==> src/rtl/pipe_stall_if.sv <==
// Stall/flush handshake between the pipeline request sources and the stall controller.
interface pipe_stall_if #(
  parameter int CNT_W = 16
);
  logic             hazard_i;
  logic             dmem_req_i;
  logic             dmem_ack_i;
  logic             branch_taken_i;
  logic             PCWrite_o;
  logic             IFIDWrite_o;
  logic             IFIDFlush_o;
  logic             IDEXBubble_o;
  logic             PipeFreeze_o;
  logic [1:0]       state_o;
  logic [CNT_W-1:0] stall_cnt_o;
  logic             timeout_o;

  // Request side: hazard detector, MEM responder, ID branch unit
  modport master (
    output hazard_i, dmem_req_i, dmem_ack_i, branch_taken_i,
    input  PCWrite_o, IFIDWrite_o, IFIDFlush_o, IDEXBubble_o, PipeFreeze_o,
    input  state_o, stall_cnt_o, timeout_o
  );

  // Controller side
  modport slave (
    input  hazard_i, dmem_req_i, dmem_ack_i, branch_taken_i,
    output PCWrite_o, IFIDWrite_o, IFIDFlush_o, IDEXBubble_o, PipeFreeze_o,
    output state_o, stall_cnt_o, timeout_o
  );
endinterface

==> src/rtl/pipe_stall_ctrl.sv <==
// Pipeline stall/flush controller: arbitrates memory wait, load-use stall and
// branch flush; Mealy outputs, registered state, stall counter and timeout flag.
module pipe_stall_ctrl #(
  parameter int CNT_W    = 16,
  parameter int MAX_WAIT = 64
) (
  input  logic         clk_i,
  input  logic         rst_i,
  pipe_stall_if.slave  bus
);

  typedef enum logic [1:0] {
    RUN        = 2'b00,
    LOAD_STALL = 2'b01,
    MEM_WAIT   = 2'b10
  } state_t;

  localparam logic [CNT_W-1:0] MAX_WAIT_C = CNT_W'(MAX_WAIT);

  state_t           state_q, state_d;
  logic [CNT_W-1:0] wait_cnt_q, wait_cnt_d;
  logic [CNT_W-1:0] stall_cnt_q, stall_cnt_d;
  logic             timeout_q, timeout_d;

  logic pc_wr, ifid_wr, ifid_fl, idex_bub, freeze;
  logic mem_wait;

  assign mem_wait = bus.dmem_req_i & ~bus.dmem_ack_i;

  // Next-state and Mealy output decode
  always_comb begin
    state_d    = state_q;
    wait_cnt_d = wait_cnt_q;
    pc_wr      = 1'b1;
    ifid_wr    = 1'b1;
    ifid_fl    = 1'b0;
    idex_bub   = 1'b0;
    freeze     = 1'b0;
    unique case (state_q)
      RUN: begin
        if (mem_wait) begin
          pc_wr      = 1'b0;
          ifid_wr    = 1'b0;
          freeze     = 1'b1;
          state_d    = MEM_WAIT;
          wait_cnt_d = CNT_W'(1);
        end else if (bus.hazard_i) begin
          pc_wr    = 1'b0;
          ifid_wr  = 1'b0;
          idex_bub = 1'b1;
          state_d  = LOAD_STALL;
        end else if (bus.branch_taken_i) begin
          ifid_fl = 1'b1;
        end
      end
      LOAD_STALL: begin
        // hazard_i is deliberately not looked at here: one bubble per load-use
        if (mem_wait) begin
          pc_wr      = 1'b0;
          ifid_wr    = 1'b0;
          freeze     = 1'b1;
          state_d    = MEM_WAIT;
          wait_cnt_d = CNT_W'(1);
        end else begin
          ifid_fl = bus.branch_taken_i;
          state_d = RUN;
        end
      end
      MEM_WAIT: begin
        if (!bus.dmem_ack_i) begin
          pc_wr   = 1'b0;
          ifid_wr = 1'b0;
          freeze  = 1'b1;
          if (wait_cnt_q != MAX_WAIT_C) wait_cnt_d = wait_cnt_q + CNT_W'(1);
        end else begin
          ifid_fl    = bus.branch_taken_i;
          state_d    = RUN;
          wait_cnt_d = '0;
        end
      end
      default: begin
        state_d    = RUN;
        wait_cnt_d = '0;
      end
    endcase
  end

  // Stall counter and sticky timeout next values
  always_comb begin
    stall_cnt_d = stall_cnt_q;
    if (!pc_wr && stall_cnt_q != '1) stall_cnt_d = stall_cnt_q + CNT_W'(1);
    timeout_d = timeout_q | (wait_cnt_d == MAX_WAIT_C);
  end

  // State, counter and flag registers
  always_ff @(posedge clk_i) begin
    if (rst_i) begin
      state_q     <= RUN;
      wait_cnt_q  <= '0;
      stall_cnt_q <= '0;
      timeout_q   <= 1'b0;
    end else begin
      state_q     <= state_d;
      wait_cnt_q  <= wait_cnt_d;
      stall_cnt_q <= stall_cnt_d;
      timeout_q   <= timeout_d;
    end
  end

  // Every output is forced low while reset is held
  always_comb begin
    bus.PCWrite_o    = pc_wr & ~rst_i;
    bus.IFIDWrite_o  = ifid_wr & ~rst_i;
    bus.IFIDFlush_o  = ifid_fl & ~rst_i;
    bus.IDEXBubble_o = idex_bub & ~rst_i;
    bus.PipeFreeze_o = freeze & ~rst_i;
    bus.state_o      = rst_i ? 2'b00 : state_q;
    bus.stall_cnt_o  = rst_i ? '0 : stall_cnt_q;
    bus.timeout_o    = timeout_q & ~rst_i;
  end

endmodule

==> src/flat_wrapper.sv <==
// flat-port wrapper written by rule: the top's interface ports become plain ports
module pipe_stall_ctrl_flat 
#(
  parameter int CNT_W    = 16,
  parameter int MAX_WAIT = 64
)
  (clk_i, rst_i, bus_hazard_i, bus_dmem_req_i, bus_dmem_ack_i, bus_branch_taken_i, bus_PCWrite_o, bus_IFIDWrite_o, bus_IFIDFlush_o, bus_IDEXBubble_o, bus_PipeFreeze_o, bus_state_o, bus_stall_cnt_o, bus_timeout_o);
  pipe_stall_if #(.CNT_W(CNT_W)) bus_i ();
  input  logic clk_i;
  input  logic rst_i;
  input wire logic [$bits(bus_i.hazard_i)-1:0] bus_hazard_i;
  input wire logic [$bits(bus_i.dmem_req_i)-1:0] bus_dmem_req_i;
  input wire logic [$bits(bus_i.dmem_ack_i)-1:0] bus_dmem_ack_i;
  input wire logic [$bits(bus_i.branch_taken_i)-1:0] bus_branch_taken_i;
  output wire logic [$bits(bus_i.PCWrite_o)-1:0] bus_PCWrite_o;
  output wire logic [$bits(bus_i.IFIDWrite_o)-1:0] bus_IFIDWrite_o;
  output wire logic [$bits(bus_i.IFIDFlush_o)-1:0] bus_IFIDFlush_o;
  output wire logic [$bits(bus_i.IDEXBubble_o)-1:0] bus_IDEXBubble_o;
  output wire logic [$bits(bus_i.PipeFreeze_o)-1:0] bus_PipeFreeze_o;
  output wire logic [$bits(bus_i.state_o)-1:0] bus_state_o;
  output wire logic [$bits(bus_i.stall_cnt_o)-1:0] bus_stall_cnt_o;
  output wire logic [$bits(bus_i.timeout_o)-1:0] bus_timeout_o;
  assign bus_i.hazard_i = bus_hazard_i;
  assign bus_i.dmem_req_i = bus_dmem_req_i;
  assign bus_i.dmem_ack_i = bus_dmem_ack_i;
  assign bus_i.branch_taken_i = bus_branch_taken_i;
  assign bus_PCWrite_o = bus_i.PCWrite_o;
  assign bus_IFIDWrite_o = bus_i.IFIDWrite_o;
  assign bus_IFIDFlush_o = bus_i.IFIDFlush_o;
  assign bus_IDEXBubble_o = bus_i.IDEXBubble_o;
  assign bus_PipeFreeze_o = bus_i.PipeFreeze_o;
  assign bus_state_o = bus_i.state_o;
  assign bus_stall_cnt_o = bus_i.stall_cnt_o;
  assign bus_timeout_o = bus_i.timeout_o;
  pipe_stall_ctrl #(.CNT_W(CNT_W), .MAX_WAIT(MAX_WAIT)) u_core (.clk_i(clk_i), .rst_i(rst_i), .bus(bus_i));
endmodule
==> config.mk <==
export PLATFORM = asap7
export DESIGN_NAME = pipe_stall_ctrl_flat
export DESIGN_NICKNAME = d
export VERILOG_FILES = /design/src/rtl/pipe_stall_if.sv /design/src/rtl/pipe_stall_ctrl.sv /design/src/flat_wrapper.sv
export SDC_FILE = /design/constraint.sdc
export NUM_CORES = 1
export LEC_CHECK = 0
export BUFFER_PORTS_ARGS = -buffer_cell BUFx2_ASAP7_75t_R
export CAP_MARGIN = 20
export CELL_PAD_IN_SITES_DETAIL_PLACEMENT = 0
export CELL_PAD_IN_SITES_GLOBAL_PLACEMENT = 2
export CORE_ASPECT_RATIO = 0.6
export CORE_UTILIZATION = 37
export CORNER = WC
export CTS_CLUSTER_DIAMETER = 20
export DETAILED_ROUTE_END_ITERATION = 8
export GPL_TIMING_DRIVEN = 0
export PLACE_DENSITY_LB_ADDON = 0.1
export SLEW_MARGIN = 30
export SYNTH_ARGS = -nofsm -noshare
export SYNTH_HDL_FRONTEND = slang
export SYNTH_SLANG_ARGS = --single-unit
==> constraint.sdc <==
# times in ps, capacitances in fF
create_clock -name clk_i -period 600 [get_ports clk_i]
set_clock_uncertainty 20 [all_clocks]
set_input_delay 120 -clock clk_i [delete_from_list [all_inputs] [get_ports clk_i]]
set_output_delay 120 -clock clk_i [all_outputs]
set_load 3 [all_outputs]
# After elaboration in Yosys (flattened, before gate mapping)
# Cells that the tools add are included.
# W data, S select, Z words.
[word_totals]
inputBits = 6
word_cells = 55
reg_bits = 35
[op_classes]
add_sub_neg = 2
bitwise = 9
n_mux = 28
n_eq_ne = 7
n_reduce_logical = 5
[ops]
columns = ["cell", "n"]
rows = [
  ["$mux W16", 4],
  ["$add A16 B1 Y16 const B", 2],
  ["$pmux W16 S2", 1],
  ["$eq A16 B7 Y1 const B", 1],
  ["$ne A16 B16 Y1 const B", 1],
  ["$ne A16 B7 Y1 const B", 1],
  ["$mux W1", 14],
  ["$mux W2", 5],
  ["$and A1 B1 Y1", 6],
  ["$pmux W1 S3", 2],
  ["$pmux W2 S3", 1],
  ["$ne A3 B2 Y1 const B", 1],
  ["$eq A2 B1 Y1 const B", 1],
  ["$eq A2 B2 Y1 const B", 1],
  ["$logic_not A2 Y1", 1],
  ["$ne A2 B2 Y1 const B", 1],
  ["$not A1 Y1", 2],
  ["$pmux W1 S2", 1],
  ["$reduce_and A2 Y1", 1],
  ["$reduce_or A2 Y1", 1],
  ["$logic_and A1 B1 Y1", 1],
  ["$logic_not A1 Y1", 1],
  ["$or A1 B1 Y1", 1],
]

# Longest topological paths before layout
# Gate-level depths: netlist of the first run.
[logic_depth]
depth_word = 6
ltp_mapped = 10
depth_no_buf = 6

# Worst setup path after synthesis of the first run
# No wires, ideal clock.
[synth_path]
path_kind = "register -> register"
startpoint = "register u_core.wait_cnt_q[3]"
endpoint = "register u_core.timeout_q"
required_ps = 552.7
arrival_ps = 456.2
setup_time_ps = 27.3
slack_ps = 96.4
stages_incl_launch_ff = 9
path_cell_list = "DFFHQNx1 OR5x1 BUFx6f OR3x1 OAI21x1 OA22x2 AND5x1 AO32x1 BUFx3"
[synth_via]
elab_chain_cells = 6
word_cells_on_any_way = 8
cone_classes = "1 x add/sub; 2 x eq/ne; 4 x mux; 1 x bitwise"
[synth_lines]
columns = ["item", "line", "source"]
rows = [
  ["start: declaration", "pipe_stall_ctrl.sv:21", "logic [CNT_W-1:0] wait_cnt_q, wait_cnt_d;"],
  ["start signal: assignment", "pipe_stall_ctrl.sv:104", "wait_cnt_q <= wait_cnt_d;"],
  ["$add A16 B1 Y16 / $ne A16 B7 Y1 (equally long branches)", "pipe_stall_ctrl.sv:74", "if (wait_cnt_q != MAX_WAIT_C) wait_cnt_d = wait_cnt_q + CNT_W'(1);"],
  ["$mux W16", "pipe_stall_ctrl.sv:74", ""],
  ["$mux W16", "pipe_stall_ctrl.sv:70", "if (!bus.dmem_ack_i) begin"],
  ["$pmux W16 S2 (*)", "pipe_stall_ctrl.sv:39", "unique case (state_q)"],
  ["$eq A16 B7 Y1 (*)", "pipe_stall_ctrl.sv:92", "timeout_d = timeout_q | (wait_cnt_d == MAX_WAIT_C);"],
  ["$or A1 B1 Y1 (*)", "pipe_stall_ctrl.sv:92", ""],
  ["end signal: assignment", "pipe_stall_ctrl.sv:106", "timeout_q <= timeout_d;"],
  ["end: declaration", "pipe_stall_ctrl.sv:23", "logic timeout_q, timeout_d;"],
]
# Mark *: on every way between the ends. The rest lies on a longest branch, timed or not.
# A chain may end at the register's enable or synchronous reset.

# Worst setup path after layout of the first run
[layout_path]
startpoint = "register u_core.state_q[0]"
endpoint = "output bus_PCWrite_o"
[layout_via]
elab_chain_cells = 3
word_cells_on_any_way = 5
cone_classes = "2 x eq/ne; 1 x mux; 1 x bitwise; 1 x reduce/logical"
[layout_lines]
columns = ["item", "line", "source"]
rows = [
  ["start: declaration", "pipe_stall_ctrl.sv:20", "state_t state_q, state_d;"],
  ["start signal: assignment", "pipe_stall_ctrl.sv:103", "state_q <= state_d;"],
  ["$eq A2 B2 Y1 (tied with other cells)", "pipe_stall_ctrl.sv:39", ""],
  ["$pmux W1 S3 (*)", "pipe_stall_ctrl.sv:39", ""],
  ["$and A1 B1 Y1 (*)", "pipe_stall_ctrl.sv:112", "bus.PCWrite_o = pc_wr & ~rst_i;"],
  ["end: declaration", "flat_wrapper.sv:15", "output wire logic [$bits(bus_i.PCWrite_o)-1:0] bus_PCWrite_o;"],
]
# Marked as above.

==> summary.txt, run 1 <==
Run status
  – Status: finished, final reports clean

Worst hold path
  – Hold Crit Endpoint: u_core.stall_cnt_q[3]
  – Worst Hold Depth: 1
  – Worst Hold Class: flop to flop
  – Hold_sp: u_core.stall_cnt_q[3]

Clocking
  – Post-CTS Resized: 0
  – Root buf cell: BUFx4
  – Worst-Skew Late Latency: 80 ps
  – H-tree levels: 2
  – CTS tree: done
  – Clock Tree Buf Depth: 2
  – CTS Hold Bufs: 0
  – TritonCTS buffer count: 5
  – Post-CTS setup buffers: 0
  – Reg clk slew, reported paths: about 33 ps
  – CTS sink count: 35

Global routing
  – First-pass GRT wire length: between 1000 and 1500 microns
  – Number of global-route vias before repair: ~2300
  – Total GRT Usage: approximately 7.1%
  – Largest net degree at the start of global routing: 11
  – Global route total overflow: 0

Worst setup path
  – RR Endpoint: u_core.timeout_q
  – Setup CP Type: flop to primary output
  – Startpoint types: flop
  – RR Startpoint: u_core.wait_cnt_q[3]
  – R2r worst-path depth: 8
  – Crit end category: primary output
  – Critical path fanouts, max: 8
  – CP arrival: between 400 and 500 ps
  – Crit path required time: 460 ps
  – R2R Setup Slk: 49 ps

Logic synthesis
  – Post-synthesis sequential area ratio: about a third
  – Post-synthesis area per instance: ~0.12 sq um
  – Post-synthesis cell count: between 200 and 300
  – Top FF cell, synth: DFFHQNx1
  – Syn nets: approximately 280
  – #FFs+latches synth: 35
  – Ys async rst share: 0%
  – Yosys cell types: 32
  – Post-synthesis cell area: between 30 and 40 sq um
  – Synth Warn #: 1

Die
  – Row count: 26
  – Die area: approximately 130 sq um
  – Core Area: 84.5 sq um
  – Die H: approximately 9.2 microns
  – Die W: 14.1 microns
  – Initial Util: 38.3%
  – IO Count: 30

Route
  – Initial drt markers: 33
  – Vias per cell: ~7.0
  – WL M4: around 73 microns
  – Post-DRT Antenna Nets: 0
  – Detailed Route WL: 731 microns
  – WL M2: between 300 and 400 microns
  – Vias: between 2000 and 3000
  – DR WL M3: around 260 microns
  – # DRC: 0
  – Wirelength per Cell: between 2 and 2.5 microns
  – Initial DRT Pass Iterations: 3

Layout
  – Design area: 36.9 sq um
  – Fin nets: 315
  – Area Overhead vs Synth: 13.7%
  – Ratio of cells with drive above 1 in the final layout: 35.2%
  – # diodes: 0

Power and ir drop
  – Flop pwr share: between 50% and 60%
  – Comb power frac: ~15%
  – Max rail drop VDD: 0.771 mV
  – NetSw: ~0.000029 W
  – Clock network power share: roughly a third
  – Cell-internal power: a little under 0.00008 W
  – Total power: approximately 0.00011 W
  – Net Sw Frac: between 20% and 30%
  – PwrDens: just under 3000 nW/um^2
  – Lkg Pwr: 498 nW

STA
  – Final-report hold violation count: 0
  – Slew margin rel.: around 65%
  – Peak Freq: approximately 1800 MHz
  – Slew at the pin closest to its max-slew limit: around 110 ps
  – Ratio of final minimum period to clock period: a little over nine tenths
  – Slew Limit Fails: 0
  – Minimum clock period: ~570 ps
  – Setup TNS: 0 ps
  – Final setup vio count: 0
  – RSZ-0062 raised after global routing: no

Placed design
  – Post-DP Area: 36.0 sq um
  – Port Buf Inserts: 29
  – HPWL after DPL: around 550 microns
  – Gpl congestion: between 0.5 and 0.6

Run
  – Max-Cap Viols: 0
-- cell type report --
cell class	instances	area [sq um]
sequential	35	10.2
timing repair buffer	29	2.11
tap	52	1.52
clock buffer	8	0.816
fill	451	47.7
multi-input combinational	187	18.9
inverter	26	1.14
buffer	25	2.19
-- stage by stage --
stage               setup slack (ps)  std cells  hold WS, ps  util, %
floorplan                       96.4        273         67.5        -
global placement                45.9        354         72.0     42.6
detailed placement              48.9        354         72.9     42.6
CTS                             27.5        362         73.2     43.6
global route                    14.1        362         77.8     43.6
finish                          31.7        362         72.1     43.6
-- synthesized netlist by cell type, drive strengths merged (4+ instances only) --
master | count | share of area, %
NOR2 | 38 | 10
DFFHQN | 35 | 31
INV | 26 | 3.5
BUF | 25 | 6.7
AO21 | 16 | 4.3
OR3 | 15 | 4.0
AND3 | 14 | 3.8
OA21 | 11 | 3.5
AND2 | 10 | 2.7
NAND2 | 10 | 2.7
AOI21 | 9 | 3.2
OAI21 | 9 | 3.2
OR4 | 9 | 2.9
OR2 | 8 | 2.2
OA211 | 7 | 2.5
AND4 | 6 | 1.9
OR5 | 5 | 1.9
XNOR2 | 4 | 2.0
-- worst max-delay path, stage by stage, from the launching register on --
cell and delay, ps:
DFFHQNx1 77, BUFx2 50, AND2x2 50, AO221x1 45, AND2x2 36, NOR2x1 18
BUFx2 36, BUFx2 35
-- power by group through the flow --
stage / sequential, W / combinational (W) / clock [W]
2_1_floorplan: 0.0000580 / 0.0000127 / 0
3_5_place_dp: 0.0000581 / 0.0000163 / 0
5_1_grt: 0.0000560 / 0.0000172 / 0.0000385
4_1_cts: 0.0000560 / 0.0000164 / 0.0000369
6_report: 0.0000560 / 0.0000163 / 0.0000362
3_3_place_gp: 0.0000581 / 0.0000164 / 0
-- how the worst max path moves through the flow --
stage	start	slack (ps)	cells after the start	end
2_1_floorplan	u_core.wait_cnt_q[3]	96	8	u_core.timeout_q
3_3_place_gp	bus_dmem_ack_i	46	10	u_core.timeout_q
3_5_place_dp	bus_dmem_ack_i	49	10	u_core.timeout_q
4_1_cts	u_core.state_q[0]	27	7	bus_PCWrite_o
5_1_grt	u_core.state_q[0]	14	7	bus_PCWrite_o
6_report	u_core.state_q[0]	32	7	bus_PCWrite_o
-- flip-flops by register name, indices dropped and copies added, names as in the netlist --
register and count:
u_core.stall_cnt_q 16, u_core.state_q 2, u_core.wait_cnt_q 16, u_core.timeout_q 1
-- placed cells by master (no fill, tap or decap), types with 3 or more instances in the layout --
master / n
AO21x1: 16
OAI21x1: 9
OR4x1: 7
OR5x1: 3
OA21x2: 11
AND4x1: 6
AND3x1: 14
DFFHQNx1: 35
OR3x1: 15
NAND2x1: 10
OA211x2: 7
INVx1: 26
BUFx4f: 4
XNOR2x2: 4
BUFx4: 5
BUFx6f: 3
AO32x1: 3
NOR2x1: 38
AOI21x1: 9
AND2x2: 10
OR2x2: 8
BUFx2: 46
BUFx3: 4
-- routing by layer --
metal  global-route usage [%]  part of all wire, %  vias up
M1                          -                    -     1011
M2                       20.0                   52     1369
M3                       10.2                   36      135
M4                       3.07                   10       23
M5                       1.87                  2.3        0
M6                          0                    0        0
M7                          0                    0        -
-- logic make-up (layout without fill, tap and decap cells) --
kind of cell | after synthesis | count (layout) | share of synthesized area, %
and+or+nand+nor | 119 | 119 | 34.1
AOI/OAI and AO/OA | 64 | 64 | 22.2
buffers and inverters | 51 | 88 | 10.3
DFF | 35 | 35 | 31.5
xor gates and xnor gates | 4 | 4 | 1.98
No activity file was read; power rests on OpenSTA's default activity.
==> run 2: changes to the inputs <==
--- a/config.mk
+++ b/config.mk
@@ -15,7 +15,7 @@
 export CTS_CLUSTER_DIAMETER = 20
 export DETAILED_ROUTE_END_ITERATION = 8
 export GPL_TIMING_DRIVEN = 0
-export PLACE_DENSITY_LB_ADDON = 0.1
+export PLACE_DENSITY = 0.91
 export SLEW_MARGIN = 30
 export SYNTH_ARGS = -nofsm -noshare
 export SYNTH_HDL_FRONTEND = slang
==> run 2 against run 1 <==
  * Combinational power barely moved
  * Worst setup slack got worse by 1.0 ps
  * Worst hold slack better by 2.2 ps
  * Critical path depth unchanged
  * Critical endpoint unchanged
==> summary.txt, run 2 (synthesis gave the netlist of run 1 again) <==
Placed design
  – HPWL after DPL: 538 microns (-2.1%)
  – Post-DP Area: 36.0 sq um (unchanged)
  – DP Worst Slack: 52.7 ps (+3.78 ps)
  – Gpl congestion: 0.583 (+0.28%)
  – Port Buf Inserts: 29 (unchanged)

STA
  – Ratio of final minimum period to clock period: 94.9% (+0.17 points)
  – Fin worst setup slack: 30.7 ps (-1.00 ps)
  – Slew Limit Fails: 0 (unchanged)
  – WHS: 74.2 ps (+2.16 ps)
  – Peak Freq: 1760 MHz (-0.18%)
  – RSZ-0062 raised after global routing: no
  – Final setup vio count: 0 (unchanged)
  – Minimum clock period: 569 ps (+1.00 ps)
  – Slew margin rel.: 68.3% (+3.0 points)
  – Slew at the pin closest to its max-slew limit: 101 ps (-9.65 ps)
  – Setup TNS: 0 ps (unchanged)
  – Final-report hold violation count: 0 (unchanged)

Route
  – Vias per cell: 6.89 (-1.7%)
  – Vias: 2494 (-1.7%)
  – Wirelength per Cell: 1.93 microns (-4.5%)
  – Initial drt markers: 61 (+85%)
  – Post-DRT Antenna Nets: 0 (unchanged)
  – Initial DRT Pass Iterations: 3 (unchanged)
  – Detailed Route WL: 698 microns (-4.5%)
  – # DRC: 0 (unchanged)

Worst setup path
  – Setup CP Type: flop to primary output
  – CP arrival: 429 ps (about the same)
  – Most frequent CP cell: BUFx2
  – Crit path required time: 460 ps (about the same)
  – Delay-heaviest family, CP: buffers and inverters
  – WP buf/inv: 3 (unchanged)
  – Slowest cell on crit path: DFFHQNx1
  – Startpoint types: flop
  – Critical-path cell list: BUFx2, AND2x2, AO221x1, AND2x2, NOR2x1, BUFx2, BUFx2
  – Critical path fanouts, max: 8 (unchanged)
  – Crit end category: primary output
  – Crit-path max cell delay: 76 ps (about the same)

Global routing
  – Largest net degree at the start of global routing: 11 (unchanged)
  – GRT M4 Usage: 2.49% (-0.58 points)
  – Gr busiest metal: M2
  – Grt M2 use: 20.2% (+0.21 points)
  – Total GRT Usage: 6.72% (-0.37 points)
  – First-pass GRT wire length: 1090 microns (-4.7%)
  – Number of global-route vias before repair: 2127 (-5.8%)
  – Global route total overflow: 0 (unchanged)
  – Grt M3 use: 9.11% (-1.1 points)

Die
  – IO Count: 30 (unchanged)
  – Core Area: 84.5 sq um (unchanged)
  – Die W: 14.1 microns (unchanged)
  – Row count: 26 (unchanged)
  – Initial Util: 38.3% (unchanged)
  – Die area: 130 sq um (unchanged)
  – Die H: 9.25 microns (unchanged)

Clocking
  – Post-CTS setup buffers: 0 (unchanged)
  – Post-CTS Resized: 0 (unchanged)
  – TritonCTS buffer count: 5 (unchanged)
  – CTS sink count: 35 (unchanged)
  – CTS tree: done
  – Reg clk slew, reported paths: 32 ps (about the same)
  – Clock Tree Buf Depth: 2 (unchanged)
  – H-tree levels: 2 (unchanged)
  – Worst-Skew Late Latency: 80 ps (about the same)
  – Root buf cell: BUFx4
  – CTS Hold Bufs: 0 (unchanged)

Layout
  – Commonest cells after routing, fill and taps aside: BUFx2, NOR2x1, DFFHQNx1
  – Final core occ: 43.7% (+0.052 points)
  – Design area: 36.9 sq um (+0.12%)
  – Commonest non-fill, non-tap cell in the layout: BUFx2
  – Ratio of cells with drive above 1 in the final layout: 35.2% (unchanged)
  – Fin nets: 315 (unchanged)
  – Fillers: 448 (-0.67%)
  – # diodes: 0 (unchanged)
  – Area Overhead vs Synth: 13.9%
  – Top flop regs: u_core.stall_cnt_q x16, u_core.wait_cnt_q x16, u_core.state_q x2

Power and ir drop
  – PwrDens: 2980 nW/um^2 (+1.3%)
  – Lkg Pwr: 499 nW (+0.28%)
  – Max rail drop VDD: 0.838 mV (+8.6%)

Run status
  – Status: finished, final reports clean

Run
  – Max-Cap Viols: 0 (unchanged)

Worst hold path
  – Worst Hold Class: flop to flop
run 2: layer usage:
layer | vias to the layer above | share of wire [%] | routed length (microns)
M7 | - | 0 | 0
M6 | 0 | 0 | 0
M3 | 142 | 35 | 245
M1 | 1011 | - | -
M5 | 0 | 2.4 | 17
M2 | 1319 | 53 | 367
M4 | 22 | 9.6 | 67
run 2: layout make-up:
cell class,instances,area [sq um],share of cell area (%)
multi-input combinational,187,18.9,51.2
sequential,35,10.2,27.7
buffer,25,2.19,5.93
timing repair buffer,29,2.11,5.73
tap,52,1.52,4.11
inverter,26,1.14,3.08
clock buffer,8,0.860,2.33
run 2: power by group:
group / switching, W / internal, W
Combinational: 0.00000920 / 0.00000650
Sequential: 0.000000736 / 0.0000552
Clock: 0.0000182 / 0.0000197
Total: 0.0000281 / 0.0000814
run 2: per-stage QoR:
stage / power [W] / cells
floorplan: 0.0000708 / 273
global placement: 0.0000743 / 354
detailed placement: 0.0000742 / 354
CTS: 0.000111 / 362
global route: 0.000113 / 362
finish: 0.000110 / 362
run 2: worst reg2reg max path: stages (launching register included):
cell and delay (ps):
DFFHQNx1 113, OR5x1 95, BUFx6f 42, OR3x1 64, OAI21x1 29, OA22x2 43, AND5x1 58, AO32x1 41
BUFx3 27
run 2: worst paths after layout:
check                              from                    end  slack, ps  cells past startpoint
setup / recovery      u_core.state_q[0]          bus_PCWrite_o         31                      7
hold / removal    u_core.stall_cnt_q[3]  u_core.stall_cnt_q[3]         74                      1
setup reg to reg   u_core.wait_cnt_q[3]       u_core.timeout_q         51                      8
hold reg to reg   u_core.stall_cnt_q[3]  u_core.stall_cnt_q[3]         74                      1
